### src/rtl/seq_pkg.sv
// Shared definitions for the serial link (seq_gen transmitter / seq_detect receiver).
package seq_pkg;

  localparam int unsigned DEF_DATA_W = 16;
  localparam int unsigned DEF_LEN_W  = 5;

  typedef enum logic [1:0] {
    ST_IDLE  = 2'd0,
    ST_SHIFT = 2'd1,
    ST_GAP   = 2'd2
  } state_e;

endpackage

### src/rtl/seq_gen.sv
// Serial pattern transmitter: accepts a word + length, shifts it out MSB-first.
module seq_gen
  import seq_pkg::*;
#(
  parameter int unsigned DATA_W   = DEF_DATA_W,
  parameter int unsigned LEN_W    = DEF_LEN_W,
  parameter int unsigned GAP_CYC  = 0,
  parameter logic        IDLE_LVL = 1'b0
) (
  input  logic              clk,
  input  logic              rst_n,
  input  logic              in_valid,
  output logic              in_ready,
  input  logic [DATA_W-1:0] in_data,
  input  logic [LEN_W-1:0]  in_len,
  output logic              data_out,
  output logic              out_active,
  output logic              frame_done
);

  localparam int unsigned       GAP_W    = (GAP_CYC > 0) ? $clog2(GAP_CYC + 1) : 1;
  localparam logic [LEN_W-1:0]  FULL_LEN = LEN_W'(DATA_W);
  localparam logic [LEN_W-1:0]  LEN_ONE  = LEN_W'(1);
  localparam logic [GAP_W-1:0]  GAP_LOAD = GAP_W'(GAP_CYC);
  localparam logic [GAP_W-1:0]  GAP_ONE  = GAP_W'(1);
  localparam bit                STREAM   = (GAP_CYC == 0);

  state_e            state;
  logic [DATA_W-1:0] shreg;
  logic [LEN_W-1:0]  cnt;
  logic [GAP_W-1:0]  gap_cnt;

  logic [LEN_W-1:0]  eff_len_c;
  logic [DATA_W-1:0] aligned_c;
  logic              last_c;
  logic              accept_c;

  // Clamp the requested length and left-justify the used field so the MSB sits at the top.
  always_comb begin
    eff_len_c = in_len;
    if (in_len == '0 || in_len > FULL_LEN) begin
      eff_len_c = FULL_LEN;
    end
    aligned_c = in_data << (FULL_LEN - eff_len_c);
  end

  // Last bit of the frame is on the wire when one bit remains.
  assign last_c   = (state == ST_SHIFT) && (cnt == LEN_ONE);
  assign in_ready = (state == ST_IDLE) || (last_c && STREAM);
  assign accept_c = in_valid && in_ready;

  // State, shifter, counters and registered serial outputs.
  always_ff @(posedge clk or negedge rst_n) begin
    if (!rst_n) begin
      state      <= ST_IDLE;
      shreg      <= '0;
      cnt        <= '0;
      gap_cnt    <= '0;
      data_out   <= IDLE_LVL;
      out_active <= 1'b0;
      frame_done <= 1'b0;
    end else begin
      frame_done <= last_c;
      if (accept_c) begin
        state      <= ST_SHIFT;
        cnt        <= eff_len_c;
        shreg      <= aligned_c << 1;
        data_out   <= aligned_c[DATA_W-1];
        out_active <= 1'b1;
      end else begin
        case (state)
          ST_SHIFT: begin
            if (!last_c) begin
              cnt      <= cnt - LEN_ONE;
              shreg    <= shreg << 1;
              data_out <= shreg[DATA_W-1];
            end else begin
              cnt        <= '0;
              data_out   <= IDLE_LVL;
              out_active <= 1'b0;
              if (STREAM) begin
                state <= ST_IDLE;
              end else begin
                state   <= ST_GAP;
                gap_cnt <= GAP_LOAD;
              end
            end
          end
          ST_GAP: begin
            if (gap_cnt == GAP_ONE) begin
              state   <= ST_IDLE;
              gap_cnt <= '0;
            end else begin
              gap_cnt <= gap_cnt - GAP_ONE;
            end
          end
          ST_IDLE: begin
            data_out   <= IDLE_LVL;
            out_active <= 1'b0;
          end
          default: begin
            state      <= ST_IDLE;
            data_out   <= IDLE_LVL;
            out_active <= 1'b0;
          end
        endcase
      end
    end
  end

endmodule

### config.mk
export PLATFORM = asap7
export DESIGN_NAME = seq_gen
export DESIGN_NICKNAME = d
export VERILOG_FILES = /design/src/rtl/seq_pkg.sv /design/src/rtl/seq_gen.sv
export SDC_FILE = /design/constraint.sdc
export NUM_CORES = 1
export LEC_CHECK = 0
export ABC_AREA = 0
export BUFFER_PORTS_ARGS = -buffer_cell BUFx2_ASAP7_75t_R
export CAP_MARGIN = 0
export CORE_ASPECT_RATIO = 1.4
export CORE_MARGIN = 2
export CORE_UTILIZATION = 27
export CORNER = BC
export CTS_CLUSTER_DIAMETER = 5
export DETAILED_ROUTE_END_ITERATION = 12
export MAX_ROUTING_LAYER = M5
export SETUP_SLACK_MARGIN = 20.0
export SLEW_MARGIN = 20
export SYNTH_ARGS = -nofsm -noshare
export SYNTH_HDL_FRONTEND = slang
export SYNTH_SLANG_ARGS = --single-unit
### constraint.sdc
# times in ps, capacitances in fF
create_clock -name clk -period 528 [get_ports clk]
set_input_delay 52.8 -clock clk [delete_from_list [all_inputs] [get_ports clk]]
set_output_delay 52.8 -clock clk [all_outputs]
set_load 3 [all_outputs]
### asap7_excerpts/config.mk
# Some lines of asap7/config.mk
# The design's config.mk overrides what is set with ?=.
export DONT_USE_CELLS          = *x1p*_ASAP7* *xp*_ASAP7*
export DONT_USE_CELLS          += SDF* ICG*
export IO_PLACER_H             ?= M4
export IO_PLACER_V             ?= M5
export MIN_ROUTING_LAYER       ?= M2
export MIN_CLK_ROUTING_LAYER   ?= M4
export MAX_ROUTING_LAYER       ?= M7
### asap7_excerpts/tech.lef
# Some lines of asap7/lef/asap7_tech_1x_201209.lef
LAYER M1
  TYPE ROUTING ;
  DIRECTION VERTICAL ;
  PITCH 0.036 ;
  WIDTH 0.018 ;
END M1
LAYER M2
  TYPE ROUTING ;
  DIRECTION HORIZONTAL ;
  WIDTH 0.018 ;
  PITCH 0.045 0.036 ;
END M2
LAYER M3
  TYPE ROUTING ;
  DIRECTION VERTICAL ;
  PITCH 0.036 ;
  WIDTH 0.018 ;
END M3
LAYER M4
  TYPE ROUTING ;
  DIRECTION HORIZONTAL ;
  PITCH 0.048 ;
  WIDTH 0.024 ;
END M4
LAYER M5
  TYPE ROUTING ;
  DIRECTION VERTICAL ;
  PITCH 0.048 ;
  WIDTH 0.024 ;
END M5
LAYER M6
  TYPE ROUTING ;
  DIRECTION HORIZONTAL ;
  PITCH 0.064 ;
  WIDTH 0.032 ;
END M6
LAYER M7
  TYPE ROUTING ;
  DIRECTION VERTICAL ;
  PITCH 0.064 ;
  WIDTH 0.032 ;
  TYPE ROUTING ;
  DIRECTION VERTICAL ;
END M7
# Some lines of asap7/lef/asap7sc7p5t_28_R_1x_220121a.lef
SITE asap7sc7p5t
  CLASS CORE ;
  SIZE 0.054 BY 0.270 ;
END asap7sc7p5t
### asap7_excerpts/setRC.tcl
# Some lines of asap7/setRC.tcl
# Resistance in kohm and capacitance in fF, per um of wire. Final timing uses extracted values instead.
set_layer_rc -layer M2 -resistance 4.62311E-02 -capacitance 1.84542E-01
set_layer_rc -layer M3 -resistance 3.63251E-02 -capacitance 1.53955E-01
set_layer_rc -layer M4 -resistance 2.03083E-02 -capacitance 1.89434E-01
set_layer_rc -layer M5 -resistance 1.93005E-02 -capacitance 1.71593E-01
set_layer_rc -layer M6 -resistance 1.18619E-02 -capacitance 1.76146E-01
set_layer_rc -layer M7 -resistance 1.25311E-02 -capacitance 1.47030E-01
set_wire_rc -signal -resistance 3.23151E-02 -capacitance 1.73323E-01
set_wire_rc -clock -resistance 5.13971E-02 -capacitance 1.44549E-01
### asap7_excerpts/cells.lib
/* Parts of the Liberty data used for synthesis and timing (excerpt, values as in the source).
   Cells: for some kinds of gate, the type with the most instances after synthesis (run 1). Some
   cells of the worst setup path after layout (run 1) are included. Delay tables are given for some
   arcs of that path. Further tables are examples, with their first few index points only. All files
   have the units and conditions of the first. Other cells, attributes and tables are omitted. */
/* asap7/lib/NLDM/asap7sc7p5t_AO_RVT_FF_nldm_211120.lib.gz */
library (asap7sc7p5t_AO_RVT_FF_nldm_211120) {
  delay_model : table_lookup;
  capacitive_load_unit (1,ff);
  leakage_power_unit : "1pW";
  time_unit : "1ps";
  voltage_unit : "1V";
  nom_temperature : 0;
  nom_voltage : 0.77;
  operating_conditions (PVT_0P77V_0C) {
    process : 1;
    temperature : 0;
    voltage : 0.77;
  }
  power_lut_template (power_template_7x7_x1) {
    variable_1 : input_transition_time;
    variable_2 : total_output_net_capacitance;
  }
  cell (AO21x1_ASAP7_75t_R) {
    area : 0.08748;
    leakage_power () {
      value : 82.0151;
    }
    pin (Y) {
      direction : output;
      function : "(A1 * A2) + (B)";
      internal_power () {
        related_pin : "B";
        when : "(!A1 * !A2)";
        rise_power (power_template_7x7_x1) {
          index_1 ("5, 10, 20");
          index_2 ("0.72, 1.44");
          values ( \
            "0.124563, 0.130423", \
            "0.118582, 0.123404", \
            "0.11508, 0.119451" \
          );
        }
      }
    }
    pin (A1) {
      direction : input;
      capacitance : 0.620008;
    }
    pin (A2) {
      direction : input;
      capacitance : 0.634173;
    }
    pin (B) {
      direction : input;
      capacitance : 0.634463;
    }
  }
}
/* asap7/lib/NLDM/asap7sc7p5t_INVBUF_RVT_FF_nldm_220122.lib.gz */
library (asap7sc7p5t_INVBUF_RVT_FF_nldm_211120) {
  lu_table_template (delay_template_7x7_x1) {
    variable_1 : input_net_transition;
    variable_2 : total_output_net_capacitance;
  }
  cell (INVx4_ASAP7_75t_R) {
    area : 0.08748;
    pin (Y) {
      direction : output;
      function : "!A";
      timing () {
        related_pin : "A";
        timing_sense : negative_unate;
        timing_type : combinational;
        cell_fall (delay_template_7x7_x1) {
          index_1 ("5, 10, 20, 40, 80, 160, 320");
          index_2 ("2.88, 5.76, 11.52, 23.04, 46.08, 92.16, 184.32");
          values ( \
            "4.56909, 6.31053, 9.6692, 16.4272, 29.8841, 56.7932, 110.66", \
            "5.67323, 7.83062, 11.2904, 18.0819, 31.5197, 58.4424, 112.362", \
            "7.1301, 9.94438, 14.2799, 21.2275, 34.5798, 61.6014, 115.509", \
            "8.92144, 12.7233, 18.5092, 27.2137, 41.056, 68.0348, 121.801", \
            "11.0377, 16.0549, 23.7121, 35.4565, 53.0595, 80.7491, 134.192", \
            "13.2269, 19.9638, 30.1492, 45.7458, 69.2429, 104.854, 160.627", \
            "14.8096, 23.8453, 37.647, 58.6585, 90.0325, 136.844, 208.009" \
          );
        }
      }
    }
    pin (A) {
      direction : input;
      capacitance : 2.5933;
    }
  }
}
/* asap7/lib/NLDM/asap7sc7p5t_SIMPLE_RVT_FF_nldm_211120.lib.gz */
library (asap7sc7p5t_SIMPLE_RVT_FF_nldm_250407) {
  lu_table_template (delay_template_7x7) {
    variable_1 : input_net_transition;
    variable_2 : total_output_net_capacitance;
  }
  cell (AND3x1_ASAP7_75t_R) {
    area : 0.08748;
    cell_leakage_power : 64.4823;
    leakage_power () {
      value : 64.4823;
    }
    pin (Y) {
      direction : output;
      function : "(A * B * C)";
    }
    pin (A) {
      direction : input;
      capacitance : 0.653322;
    }
    pin (B) {
      direction : input;
      capacitance : 0.612447;
    }
    pin (C) {
      direction : input;
      capacitance : 0.645417;
    }
  }
  cell (AND4x1_ASAP7_75t_R) {
    area : 0.10206;
    pin (Y) {
      direction : output;
      function : "(A * B * C * D)";
      timing () {
        related_pin : "D";
        timing_sense : positive_unate;
        timing_type : combinational;
        cell_fall (delay_template_7x7) {
          index_1 ("5, 10, 20, 40, 80, 160, 320");
          index_2 ("0.72, 1.44, 2.88, 5.76, 11.52, 23.04, 46.08");
          values ( \
            "11.9384, 13.9406, 17.524, 24.3271, 37.7117, 64.3457, 117.561", \
            "13.6485, 15.6408, 19.234, 26.0408, 39.426, 66.0687, 119.294", \
            "16.7006, 18.7098, 22.2957, 29.1226, 42.5212, 69.1663, 122.387", \
            "21.0264, 23.119, 26.7831, 33.6325, 47.0333, 73.6864, 126.929", \
            "26.9469, 29.1574, 32.8986, 39.7511, 53.2112, 79.8744, 133.113", \
            "35.0162, 37.4729, 41.4038, 48.3646, 61.7663, 88.4739, 141.753", \
            "46.4045, 49.2506, 53.579, 60.7597, 74.1975, 100.902, 154.216" \
          );
        }
      }
    }
    pin (A) {
      direction : input;
      capacitance : 0.65759;
    }
    pin (B) {
      direction : input;
      capacitance : 0.613859;
    }
    pin (C) {
      direction : input;
      capacitance : 0.612111;
    }
    pin (D) {
      direction : input;
      capacitance : 0.630056;
    }
  }
  cell (OR3x1_ASAP7_75t_R) {
    area : 0.08748;
    cell_leakage_power : 72.8067;
    leakage_power () {
      value : 72.8067;
    }
    pin (Y) {
      direction : output;
      function : "(A) + (B) + (C)";
    }
    pin (A) {
      direction : input;
      capacitance : 0.653695;
    }
    pin (B) {
      direction : input;
      capacitance : 0.613187;
    }
    pin (C) {
      direction : input;
      capacitance : 0.646268;
    }
  }
}
/* asap7/lib/NLDM/asap7sc7p5t_SEQ_RVT_FF_nldm_220123.lib */
library (asap7sc7p5t_SEQ_RVT_FF_nldm_220123) {
  power_lut_template (passive_power_template_7x1) {
    variable_1 : input_transition_time;
  }
  cell (DFFASRHQNx1_ASAP7_75t_R) {
    area : 0.37908;
    leakage_power () {
      value : 190.671;
    }
    pin (QN) {
      direction : output;
      function : "IQN";
    }
    pin (CLK) {
      direction : input;
      capacitance : 0.503152;
      internal_power () {
        when : "(!D * !RESETN * !SETN * !QN)";
        rise_power (passive_power_template_7x1) {
          index_1 ("5, 10, 20");
          values ( \
            "0.3345, 0.32966, 0.324972" \
          );
        }
      }
    }
    pin (D) {
      direction : input;
      capacitance : 0.623429;
    }
    pin (RESETN) {
      direction : input;
      capacitance : 0.802909;
    }
    pin (SETN) {
      direction : input;
      capacitance : 1.16446;
    }
    ff (IQN,IQNN) {
      clear : "!SETN";
      clocked_on : "CLK";
      next_state : "!D";
      preset : "!RESETN";
    }
  }
}
Yosys cells after proc, flatten, opt, wreduce, memory -nomap -nowiden
Index checks and enable logic that the tools add are counted.
Storage, ports and cells
  register bits after elaboration: 27
  input bits: 24
  output and inout bits: 4
  word-level logic and storage cells: 50
Operators by class
  add/subtract/negate cells: 3
  $lt $le $gt $ge: 1
  equal/unequal tests: 8
  shift operators: 1
  mux-type cells: 18
  bitwise gates (word level): 1
  reduce and logical (&&, ||, !) cells: 11
Operators by type and width (count)
  $mux 16: 3
  $mux 5: 4
  $shl 16x5->16: 1
  $mux 2: 3
  $ne 3x3->1 const B: 2
  $pmux 2 s3: 1
  $reduce_and 2->1: 3
  $eq 5x1->1 const B: 1
  $gt 5x5->1 const B: 1
  $logic_not 5->1: 1
  $mux 1: 5
  $sub 5x1->5 const B: 1
  $sub 5x5->5 const A: 1
  $ne 2x2->1 const B: 2
  $pmux 1 s2: 2
  $reduce_and 3->1: 1
  $eq 2x1->1 const B: 1
  $eq 2x2->1 const B: 1
  $logic_and 1x1->1: 2
  $logic_not 2->1: 1
  $logic_or 1x1->1: 2
  $ne 2x1->1 const B: 1
  $reduce_bool 2->1: 1
  $not 1->1: 1
  $sub 1x1->1 const B: 1

Longest topological paths before layout
Gate-level depths: netlist (run 1).
  depth in word-level cells: 6
  gate-level depth with buffers: 8
  depth with buffers taken out: 7

Worst setup path before layout (run 1)
No wires, ideal clock.
  path kind: register to register
  start: register cnt[1]
  end: register shreg[4]
  arrival: 201.3 ps
  required time: 513.4 ps
  setup slack: 312.1 ps
  cell stages (with the launch flop): 9
  path buffers: 1
  cell sequence: DFFASRHQNx1 > AND4x1 > AOI21x1 > INVx4 > AND2x4 > AND2x4 > BUFx6f > AO32x1 > OA21x2
Between the ends
  longest elaborated chain between the ends: 6
Ends and longest elaborated chain
  start, declared: line seq_gen.sv:30  | logic [LEN_W-1:0] cnt;
  start signal, assigned: line seq_gen.sv:66  | cnt <= eff_len_c;
  start signal, assigned: line seq_gen.sv:74  | cnt <= cnt - LEN_ONE;
  $eq 5x1->1 (*): line seq_gen.sv:48  | assign last_c = (state == ST_SHIFT) && (cnt == LEN_ONE);
  $logic_and 1x1->1 (*): line seq_gen.sv:48
  $logic_or 1x1->1: line seq_gen.sv:49  | assign in_ready = (state == ST_IDLE) || (last_c && STREAM);
  $logic_and 1x1->1: line seq_gen.sv:50  | assign accept_c = in_valid && in_ready;
  $ne 2x1->1 (no line) or $reduce_bool 2->1 (tied branches)
  $reduce_and 2->1 (no line)
  end signal, assigned: line seq_gen.sv:67  | shreg <= aligned_c << 1;
  end signal, assigned: line seq_gen.sv:75  | shreg <= shreg << 1;
  end, declared: line seq_gen.sv:29  | logic [DATA_W-1:0] shreg;
Every way passes the cells marked *; elsewhere a longest branch is shown, timed or not.
A chain may end at the register's enable or synchronous reset.

Worst setup path after layout (run 1)
  start: register cnt[3]
  end: output in_ready
Between the ends
  longest elaborated chain between the ends: 3
Ends and longest elaborated chain
  $eq 5x1->1: line seq_gen.sv:48
  $logic_and 1x1->1: line seq_gen.sv:48
  $logic_or 1x1->1: line seq_gen.sv:49
  end, declared: line seq_gen.sv:13  | output logic in_ready,
Every way passes these cells.

Cells and area after synthesis (run 1), for the excerpt's cell types
Instances and area
  AO21x1: count 30, area 2.624 sq um
  DFFASRHQNx1: count 24, area 9.098 sq um
  OR3x1: count 24, area 2.100 sq um
  AND3x1: count 23, area 2.012 sq um
  AND4x1: count 2, area 0.204 sq um
  INVx4: count 1, area 0.087 sq um
  other types (25): count 137, area 13.589 sq um
  all cells: count 241, area 29.714 sq um

Worst setup path after layout (run 1), arc by arc
Extracted parasitics: loads include the wires, and delays are computed at the effective capacitance, not at the whole load.
Launch
  path kind: register to output
  clock arrival at the launching flip-flop: 39.7 ps
Arc by arc
  DFFASRHQNx1: arc CLK to QN, edge in and out rise to fall, wire delay to the input 0.0 ps, input slew 19.0 ps, fanout 4, load capacitance 3.86 fF, cell delay 53.9 ps, arrival at the output 93.6 ps
  AND4x1: arc D to Y, edge in and out fall to fall, wire delay to the input 0.2 ps, input slew 32.9 ps, fanout 2, load capacitance 1.92 fF, cell delay 22.7 ps, arrival at the output 116.4 ps
  AOI21x1: arc A2 to Y, edge in and out fall to rise, wire delay to the input 0.2 ps, input slew 12.8 ps, fanout 19, load capacitance 19.09 fF, cell delay 52.7 ps, arrival at the output 169.4 ps
  INVx4: arc A to Y, edge in and out rise to fall, wire delay to the input 7.0 ps, input slew 124.1 ps, fanout 16, load capacitance 17.37 fF, cell delay 32.4 ps, arrival at the output 208.7 ps
  BUFx2: arc A to Y, edge in and out fall to fall, wire delay to the input 1.9 ps, input slew 52.4 ps, fanout 1, load capacitance 3.49 fF, cell delay 28.0 ps, arrival at the output 238.6 ps
At the end point
  arrival: 239.2 ps
  required time: 475.2 ps
  setup slack: 236.0 ps

==> results_dict.tcl, run 1 <==
set metrics [dict create \
    status "complete, no violations" \
    hpwl_um 564 \
    numCtsBuffers 3 \
    synth_ff_type "DFFASRHQNx1" \
    final_max_slew_viol_count 0 \
    drv_cap 0 \
    place_congestion 0.613 \
    layout.nets 302 \
    cts_hold_buf 0 \
    vdd_ir_drop_max_mv 2.14 \
    path_class "flop to primary output" \
    root_buffer "BUFx4" \
    synth_common_cells "30 x AO21x1, 24 x DFFASRHQNx1, 24 x OR3x1, 23 x AND3x1, 20 x OA21x2" \
    crit_end "in_ready" \
    yosys_warnings 1 \
    via_per_inst 6.70 \
    initial_core_util_pct 27.8 \
    reg2reg_slack_ps 242 \
    synth_cells 241 \
    yosys.area.top_type "DFFASRHQNx1" \
    multi_input_area_um2 18.2 \
    fin_area_um2 34.3 \
    num_rows 45 \
    cts_htree_levels 1 \
    hold_class "input port to async pin" \
    pwr-share-comb_pct 52.2 \
    post_cts.repair.setup_buffers 0 \
    drc_errors 0 \
    cts_tree "done" \
    rsz0062_at_grt "false" \
    synth_seq_cells 24 \
    synth_cell_types 31 \
    wl_um 703 \
    first_pass_iters 3 \
    crit_arrival_ps 239 \
    finalClockSkew_ps 1.81 \
    drt-initial-drc-count 110 \
    setup_tns_ps 0 \
    end_kind "primary output" \
    wl_m2_um 246 \
    drive_gt1_share_pct 28.5 \
    postSynthAreaPerCell_um2 0.123 \
    fin_crit_sh_pct 55.3 \
    grt_pass1_wl_um 1130 \
    syn_area_um2 29.7 \
    p_sw_share_pct 37.6 \
    hold_violations 0 \
    cts.clk_slew.worst_paths_ps 19 \
    fill_cells 546 \
    m3_length_um 382 \
    critPathLaunchType "flop" \
    clock_sinks 24 \
    synthArstFlopShare_pct 100 \
    slew-limit-headroom_pct 61.2 \
    timing.rr.start "cnt[3]$_DFFE_PN0P_" \
    p_int_w 0.000228 \
    p_seq_share_pct 35.9 \
    fmax_mhz 3420 \
    die_y_um 16.4 \
    cts.repair.resized 0 \
    clk_path_buf_depth 2 \
    crit_required_ps 475 \
    antenna_left 0 \
    r2r_cells 7 \
    grt_max_degree 26 \
    syn_to_final_growth_pct 15.5 \
    antenna_cells 0 \
    grt_pass1_vias 2246 \
    placed_area_um2 33.8 \
    dieArea_um2 211 \
    crit-reg2reg-capture "shreg[14]$_DFFE_PN0P_" \
    period_minus_slack_ps 292 \
    m4WireLength_um 54 \
    synthTopCellsByArea "DFFASRHQNx1 31%, AO21x1 8.8%, OR3x1 7.1%, OA21x2 6.9%, AND3x1 6.8%" \
    crit_fanout 19 \
    p_leak_nw 16.9 \
    num_vias 2459 \
    p_per_area_nw_per_um2 10700 \
    crit_path_start "cnt[3]$_DFFE_PN0P_" \
    grt-ovfl-total 0 \
    yosysSeqAreaShare_pct 30.6 \
    numPortBuffers 27 \
    core_area_um2 107 \
    synth.most_common_cell "AO21x1" \
    wl_per_cell_um 1.92 \
    io_pins 28 \
    worst_pin_slew_ps 124 \
    final-seq-area_um2 9.10 \
    p_sw_w 0.000138 \
    synth_top_cell_area_share_pct 30.6 \
    clk_latency_ps 40 \
    track_usage_pct 5.27 \
    setup_violations 0 \
    fp.dieW_um 12.9 \
    clkPwrFrac_pct 11.9 \
]
[how the worst min path moves through the flow]
stage | from | end | slack (ps) | cells after the start
CTS | rst_n | cnt[4]$_DFFE_PN0P_ | 21 | 1
floorplan | rst_n | cnt[0]$_DFFE_PN0P_ | 36 | 0
finish | rst_n | cnt[4]$_DFFE_PN0P_ | 20 | 1
detailed placement | shreg[6]$_DFFE_PN0P_ | shreg[7]$_DFFE_PN0P_ | 39 | 1
global route | rst_n | cnt[4]$_DFFE_PN0P_ | 20 | 1
global placement | shreg[6]$_DFFE_PN0P_ | shreg[7]$_DFFE_PN0P_ | 39 | 1
[kinds of logic after synthesis]
kind of cell | synth area share (%)
DFF | 30.6
AOI/OAI and AO/OA | 34.8
xor gates and xnor gates | 1.08
other | 0.147
buffers and inverters | 8.00
and+or+nand+nor | 25.4
[final cells by class]
class | instances | area share, %
Tie cell | 24 | 3.06
Sequential cell | 24 | 26.5
Inverter | 19 | 2.59
Tap cell | 90 | 7.65
Clock buffer | 4 | 1.40
Multi-Input combinational cell | 179 | 53.0
Timing Repair Buffer | 27 | 5.74
[power groups by stage]
stage	registers [W]	logic (W)	clock network, W
after floorplan	0.000130	0.000169	0
after global routing	0.000133	0.000201	0.0000460
after CTS	0.000132	0.000192	0.0000440
final	0.000131	0.000191	0.0000434
after detailed placement	0.000134	0.000191	0
after global placement	0.000133	0.000190	0
[state kept, by name, summed over array words and instances, names as in the netlist]
register and flops:
out_active 1, shreg 15, cnt 5, frame_done 1, data_out 1, state 1
[layout by cell type (no fill, tap or decap), types with 3 or more instances in the layout]
cell	n
OAI21x1	12
OR4x1	5
DFFASRHQNx1	24
AO21x1	30
INVx1	17
BUFx4	3
NAND2x1	10
OR2x2	4
AO32x1	12
AND3x1	23
AO221x1	6
OR3x1	24
OA21x2	20
AND2x2	8
OA211x2	9
TIEHIx1	24
BUFx2	27
[critical path: stages (launching register included)]
cell	delay, ps
DFFASRHQNx1	54
AND4x1	23
AOI21x1	53
INVx4	32
BUFx2	28
[per-stage QoR]
stage	hold slack (ps)	power [W]	instances	util, %	setup slack, ps
3_3_place_gp	38.7	0.000323	363	31.6	250
6_report	20.0	0.000366	367	32.1	236
3_5_place_dp	38.8	0.000325	363	31.6	248
4_1_cts	21.5	0.000367	367	32.1	237
2_1_floorplan	35.9	0.000299	264	-	312
5_1_grt	20.2	0.000380	367	32.1	226
[metal layers]
metal  up-vias  share of wire [%]  global-route usage, %
M7           -                  0                      -
M6           0                  0                      -
M5           0                2.7                   1.35
M4          13                7.7                   1.17
M3         120                 54                   8.87
M2        1386                 35                   8.12
M1         940                  -                      -
(Power assumes the default switching activity.)
==> inputs of run 2 (changes only) <==
==> constraint.sdc (replaced) <==
# times in ps, capacitances in fF
create_clock -name clk -period 285 [get_ports clk]
set_input_delay 28.5 -clock clk [delete_from_list [all_inputs] [get_ports clk]]
set_output_delay 28.5 -clock clk [all_outputs]
set_load 3 [all_outputs]
==> run 2 against run 1 <==
Effect of this change:
- routed wire length grew 2.7%
- worst setup slack worse by 180 ps
- count of clock-buffer cells in the layout down 1
- non-clock buffer count increased by 3
- via count fell by 2.7%
- register-to-register slack worse by 180 ps
- sequential cell count is the same
- clock power rose by 46%
- design area grew 0.21%
- largest cell class unchanged
- highest routed layer unchanged
==> results_dict.tcl, run 2 (synthesized netlist as in run 1, its figures left out) <==
set metrics [dict create \
    layout.nets 305 \
    cts_tree "done" \
    die_y_um 16.4 \
    grt_max_degree 26 \
    pwr-share-comb_pct 53.6 \
    cts_htree_levels 1 \
    dieArea_um2 211 \
    largest_reg_flops 15 \
    setup_tns_ps 0 \
    fp.dieW_um 12.9 \
    drive_gt1_share_pct 29.0 \
    path_class "flop to flop" \
    drv_cap 0 \
    end_kind "flop" \
    initial_core_util_pct 27.8 \
    crit_required_ps 323 \
    numPortBuffers 27 \
    final_max_slew_viol_count 0 \
    cts.repair.resized 0 \
    via_per_inst 6.48 \
    finalClockSkew_ps 1.74 \
    root_buffer "BUFx4" \
    hold_class "input port to async pin" \
    p_seq_share_pct 36.9 \
    clkPwrFrac_pct 9.6 \
    p_leak_nw 17.0 \
    slew-limit-headroom_pct 70.2 \
    whs_ps 7.74 \
    clk_path_buf_depth 2 \
    layout_commonest_cell "AO21x1" \
    syn_to_final_growth_pct 15.7 \
    clock_sinks 24 \
    clk_latency_ps 40 \
    rsz0062_at_grt "false" \
    p_sw_share_pct 38.5 \
    core_area_um2 107 \
    vdd_ir_drop_max_mv 2.88 \
    p_sw_w 0.000255 \
    drt-initial-drc-count 91 \
    layout_common_cells "30 x AO21x1, 28 x BUFx2, 24 x OR3x1, 24 x DFFASRHQNx1, 24 x TIEHIx1" \
    finalPower_w 0.000663 \
    place_congestion 0.622 \
    antenna_cells 0 \
    wl_um 722 \
    setup_violations 0 \
    p_per_area_nw_per_um2 19300 \
    track_usage_pct 5.46 \
    crit_arrival_ps 265 \
    num_rows 45 \
    antenna_left 0 \
    status "complete, no violations" \
    cts.clk_slew.worst_paths_ps 18 \
    crit_fanout 16 \
    io_pins 28 \
    critPathLaunchType "flop" \
    hold_violations 0 \
    grt_pass1_wl_um 1150 \
    top_register "shreg" \
    numCtsBuffers 3 \
    fmax_mhz 4410 \
    wl_per_cell_um 1.96 \
    num_vias 2392 \
    first_pass_iters 4 \
    fin_crit_sh_pct 79.5 \
    top_regs "shreg x15, cnt x5" \
    period_minus_slack_ps 227 \
    p_int_w 0.000408 \
    grt_pass1_vias 2231 \
    drc_errors 0 \
    worst_pin_slew_ps 95.5 \
    grt-ovfl-total 0 \
    final_util_pct 32.1 \
    hpwl_um 573 \
]
run 2: cell types whose count changed in the layout (fill, tap and decap cells not counted), sizes merged:
| cell | previous run | this run |
|---|---|---|
| BUF | 31 | 33 |
run 2: layout make-up:
class | instances | area, um^2
clock buffers | 3 | 0.306
fillers | 555 | 72.6
inverters | 19 | 0.889
multi-input cells | 179 | 18.2
flip-flops and latches | 24 | 9.10
well taps | 90 | 2.62
tie cells | 24 | 1.05
repair buffers | 30 | 2.22
run 2: worst max-delay path, stage by stage (launching register included):
cell	delay [ps]
DFFASRHQNx1	55
AND4x1	24
AOI21x1	16
INVx4	19
NAND2x1	30
NOR2x1	25
OA211x2	35
AO211x2	17
run 2: per-stage QoR:
| step | instances | area, um^2 | worst slack [ps] |
|---|---|---|---|
| CTS | 369 | 34.4 | 59.7 |
| detailed placement | 365 | 34.0 | 51.0 |
| global route | 369 | 34.4 | 50.3 |
| global placement | 365 | 34.0 | 52.9 |
| floorplan | 264 | 30.7 | 69.1 |
| finish | 369 | 34.4 | 58.3 |
run 2: repair_timing:
item	in CTS	in global routing
setup buffers	0	0
hold buffers	1	0
endpoints found under the hold margin	13	0
run 2: metal layers:
| layer | track usage [%] | routed length, um | vias to the layer above |
|---|---|---|---|
| M1 | - | - | 945 |
| M7 | - | 0 | - |
| M3 | 9.29 | 386 | 110 |
| M6 | - | 0 | 0 |
| M4 | 1.15 | 56 | 14 |
| M5 | 1.58 | 22 | 0 |
| M2 | 8.17 | 256 | 1323 |
run 2: power by group through the flow:
stage / Combinational [W] / Sequential (W) / Clock (W)
final: 0.000355 / 0.000244 / 0.0000635
after detailed placement: 0.000355 / 0.000248 / 0
after CTS: 0.000356 / 0.000244 / 0.0000646
after global placement: 0.000353 / 0.000248 / 0
after floorplan: 0.000313 / 0.000241 / 0
after global routing: 0.000372 / 0.000247 / 0.0000679
run 2: worst paths after layout:
kind,slack [ps],end,cells past startpoint,start
worst max register to register,58,shreg[14]$_DFFE_PN0P_,7,cnt[3]$_DFFE_PN0P_
min in group clk,8,shreg[1]$_DFFE_PN0P_,2,in_data[0]
worst min-delay path,8,cnt[4]$_DFFE_PN0P_,2,rst_n
worst min register to register,37,shreg[7]$_DFFE_PN0P_,1,shreg[6]$_DFFE_PN0P_
max in group asynchronous,258,shreg[12]$_DFFE_PN0P_,2,rst_n
worst max-delay path,58,shreg[14]$_DFFE_PN0P_,7,cnt[3]$_DFFE_PN0P_
==> inputs of run 3 (changes only) <==
==> constraint.sdc (replaced) <==
# times in ps, capacitances in fF
create_clock -name clk -period 235 [get_ports clk]
set_input_delay 23.5 -clock clk [delete_from_list [all_inputs] [get_ports clk]]
set_output_delay 23.5 -clock clk [all_outputs]
set_load 3 [all_outputs]
==> run 3 against run 2 <==
Effect of this change:
- global-route usage is 0.098 points lower
- register-to-register slack worse by 21 ps
- largest cell class unchanged
- combinational power is 33% higher
- critical path depth is 2 lower
- highest routed layer unchanged
- via count grew 3.6%
- critical endpoint is now in_ready
- critical path type is now flop to primary output
==> results_dict.tcl, run 3 (synthesized netlist as in run 1, its figures left out) <==
set metrics [dict create \
    status "complete, no violations" \
    grt_pass1_vias 2338 \
    critPathTopFamily "buffers and inverters" \
    layout.nets 314 \
    io_pins 28 \
    period_minus_slack_ps 208 \
    timing.critical_path.buf_inv 3 \
    drc_errors 0 \
    fin_crit_sh_pct 88.4 \
    p_seq_share_pct 34.4 \
    layout_commonest_cell "AO21x1" \
    fmax_mhz 4810 \
    die_y_um 16.4 \
    root_buffer "BUFx4" \
    via_per_inst 6.56 \
    hold_class "input port to flop" \
    grt_max_degree 26 \
    p_leak_nw 17.7 \
    grt_pass1_wl_um 1140 \
    pwr-share-comb_pct 56.6 \
    m3_length_um 377 \
    worst_pin_slew_ps 80.6 \
    wl_m2_um 253 \
    layout_common_cells "30 x AO21x1, 28 x BUFx2, 24 x OR3x1, 24 x DFFASRHQNx1, 24 x TIEHIx1" \
    core_area_um2 107 \
    clk_latency_ps 40 \
    wl_per_cell_um 1.88 \
    cts_tree "done" \
    grt-ovfl-total 0 \
    wl_um 711 \
    hold_violations 0 \
    p_int_w 0.000519 \
    timing.rr.start "cnt[4]$_DFFE_PN0P_" \
    m4WireLength_um 58 \
    place_inst 370 \
    cts.clk_slew.worst_paths_ps 18 \
    crit_arrival_ps 184 \
    critPathLaunchType "flop" \
    final_max_slew_viol_count 0 \
    crit_fanout 9 \
    slowest_stage "DFFASRHQNx1" \
    slew-limit-headroom_pct 74.8 \
    clk_path_buf_depth 2 \
    syn_to_final_growth_pct 18.4 \
    setup_tns_ps 0 \
    first_pass_iters 4 \
    crit_path_start "cnt[4]$_DFFE_PN0P_" \
    crit_path_cell_trace "AND4x1 > AOI21x1 > INVx4 > BUFx4f > BUFx2" \
    num_vias 2478 \
    fp.dieW_um 12.9 \
    cts_htree_levels 1 \
    num_rows 45 \
    drt-initial-drc-count 146 \
    hold_start "in_data[0]" \
    setup_violations 0 \
    rsz0062_at_grt "false" \
    initial_core_util_pct 27.8 \
    largest_reg_flops 15 \
    crit_required_ps 212 \
    clkPwrFrac_pct 9.1 \
    drv_cap 0 \
    drive_gt1_share_pct 31.3 \
    numPortBuffers 27 \
    p_sw_share_pct 37.9 \
    finalClockSkew_ps 2.05 \
    antenna_left 0 \
    dieArea_um2 211 \
    end_kind "primary output" \
    path_class "flop to primary output" \
    vdd_ir_drop_max_mv 3.77 \
    hpwl_um 572 \
    track_usage_pct 5.36 \
    clock_sinks 24 \
    place_congestion 0.600 \
    fin_cells 378 \
    antenna_cells 0 \
    finalPower_w 0.000836 \
    slowest_delay_ps 45 \
    top_layer "M5" \
    top_register "shreg" \
    numCtsBuffers 3 \
    p_sw_w 0.000317 \
    p_per_area_nw_per_um2 23800 \
    top_regs "shreg x15, cnt x5" \
]
## run 3: cell types whose count changed in the layout (fill, tap and decap cells not counted), sizes merged
cell / delta
BUF: +9
## run 3: path summary, 6_finish.rpt
kind                       slack, ps  cells after the start                     to
setup reg to reg                  37                      7  shreg[14]$_DFFE_PN0P_
max in group asynchronous        214                      2     cnt[3]$_DFFE_PN0P_
setup / recovery                  27                      5               in_ready
hold / removal                     2                      2   shreg[1]$_DFFE_PN0P_
min in group asynchronous          3                      2   frame_done$_DFF_PN0_
hold reg to reg                   38                      1   shreg[7]$_DFFE_PN0P_
## run 3: power by group through the flow
stage               Clock (W)  Combinational (W)  Sequential (W)
CTS                 0.0000762           0.000473        0.000288
floorplan                   0           0.000379        0.000293
finish              0.0000760           0.000473        0.000287
global route        0.0000807           0.000495        0.000292
global placement            0           0.000434        0.000299
detailed placement          0           0.000436        0.000300
## run 3: area by class of cell
| cell class | count | area, um^2 |
|---|---|---|
| Fill cell | 540 | 71.7 |
| Sequential cell | 24 | 9.10 |
| Multi-Input combinational cell | 179 | 18.2 |
| Tap cell | 90 | 2.62 |
| Inverter | 19 | 0.889 |
| Timing Repair Buffer | 39 | 3.03 |
| Tie cell | 24 | 1.05 |
| Clock buffer | 3 | 0.306 |
## run 3: through the flow
stage	hold WS (ps)	util, %	setup WS, ps	instance area (um^2)
2_1_floorplan	6.60	-	19.1	30.7
3_3_place_gp	37.6	32.2	23.0	34.4
3_5_place_dp	37.5	32.2	19.7	34.4
4_1_cts	2.17	32.9	23.5	35.2
5_1_grt	2.03	32.9	21.9	35.2
6_report	2.44	32.9	27.2	35.2
## run 3: routing by layer
layer	up-vias	track usage, %
M5	0	1.38
M7	-	-
M1	963	-
M3	127	9.17
M2	1375	8.16
M6	0	-
M4	13	1.08
## run 3: worst reg2reg max path, stage by stage, from the launching register on
cell         delay [ps]
DFFASRHQNx1          45
AND4x1               20
AOI21x1              17
INVx4                13
NAND2x1              26
NOR2x1               24
OA211x2              34
AO211x2              17
## run 3: repair_timing
action / 4_1_cts / 5_1_grt
hold endpoints to repair: 24 / 0
gates resized for setup: 0 / 1
gates cloned: 0 / 0
setup buffers: 4 / 0
hold buffers: 1 / 0
setup endpoints to repair: 1 / 1
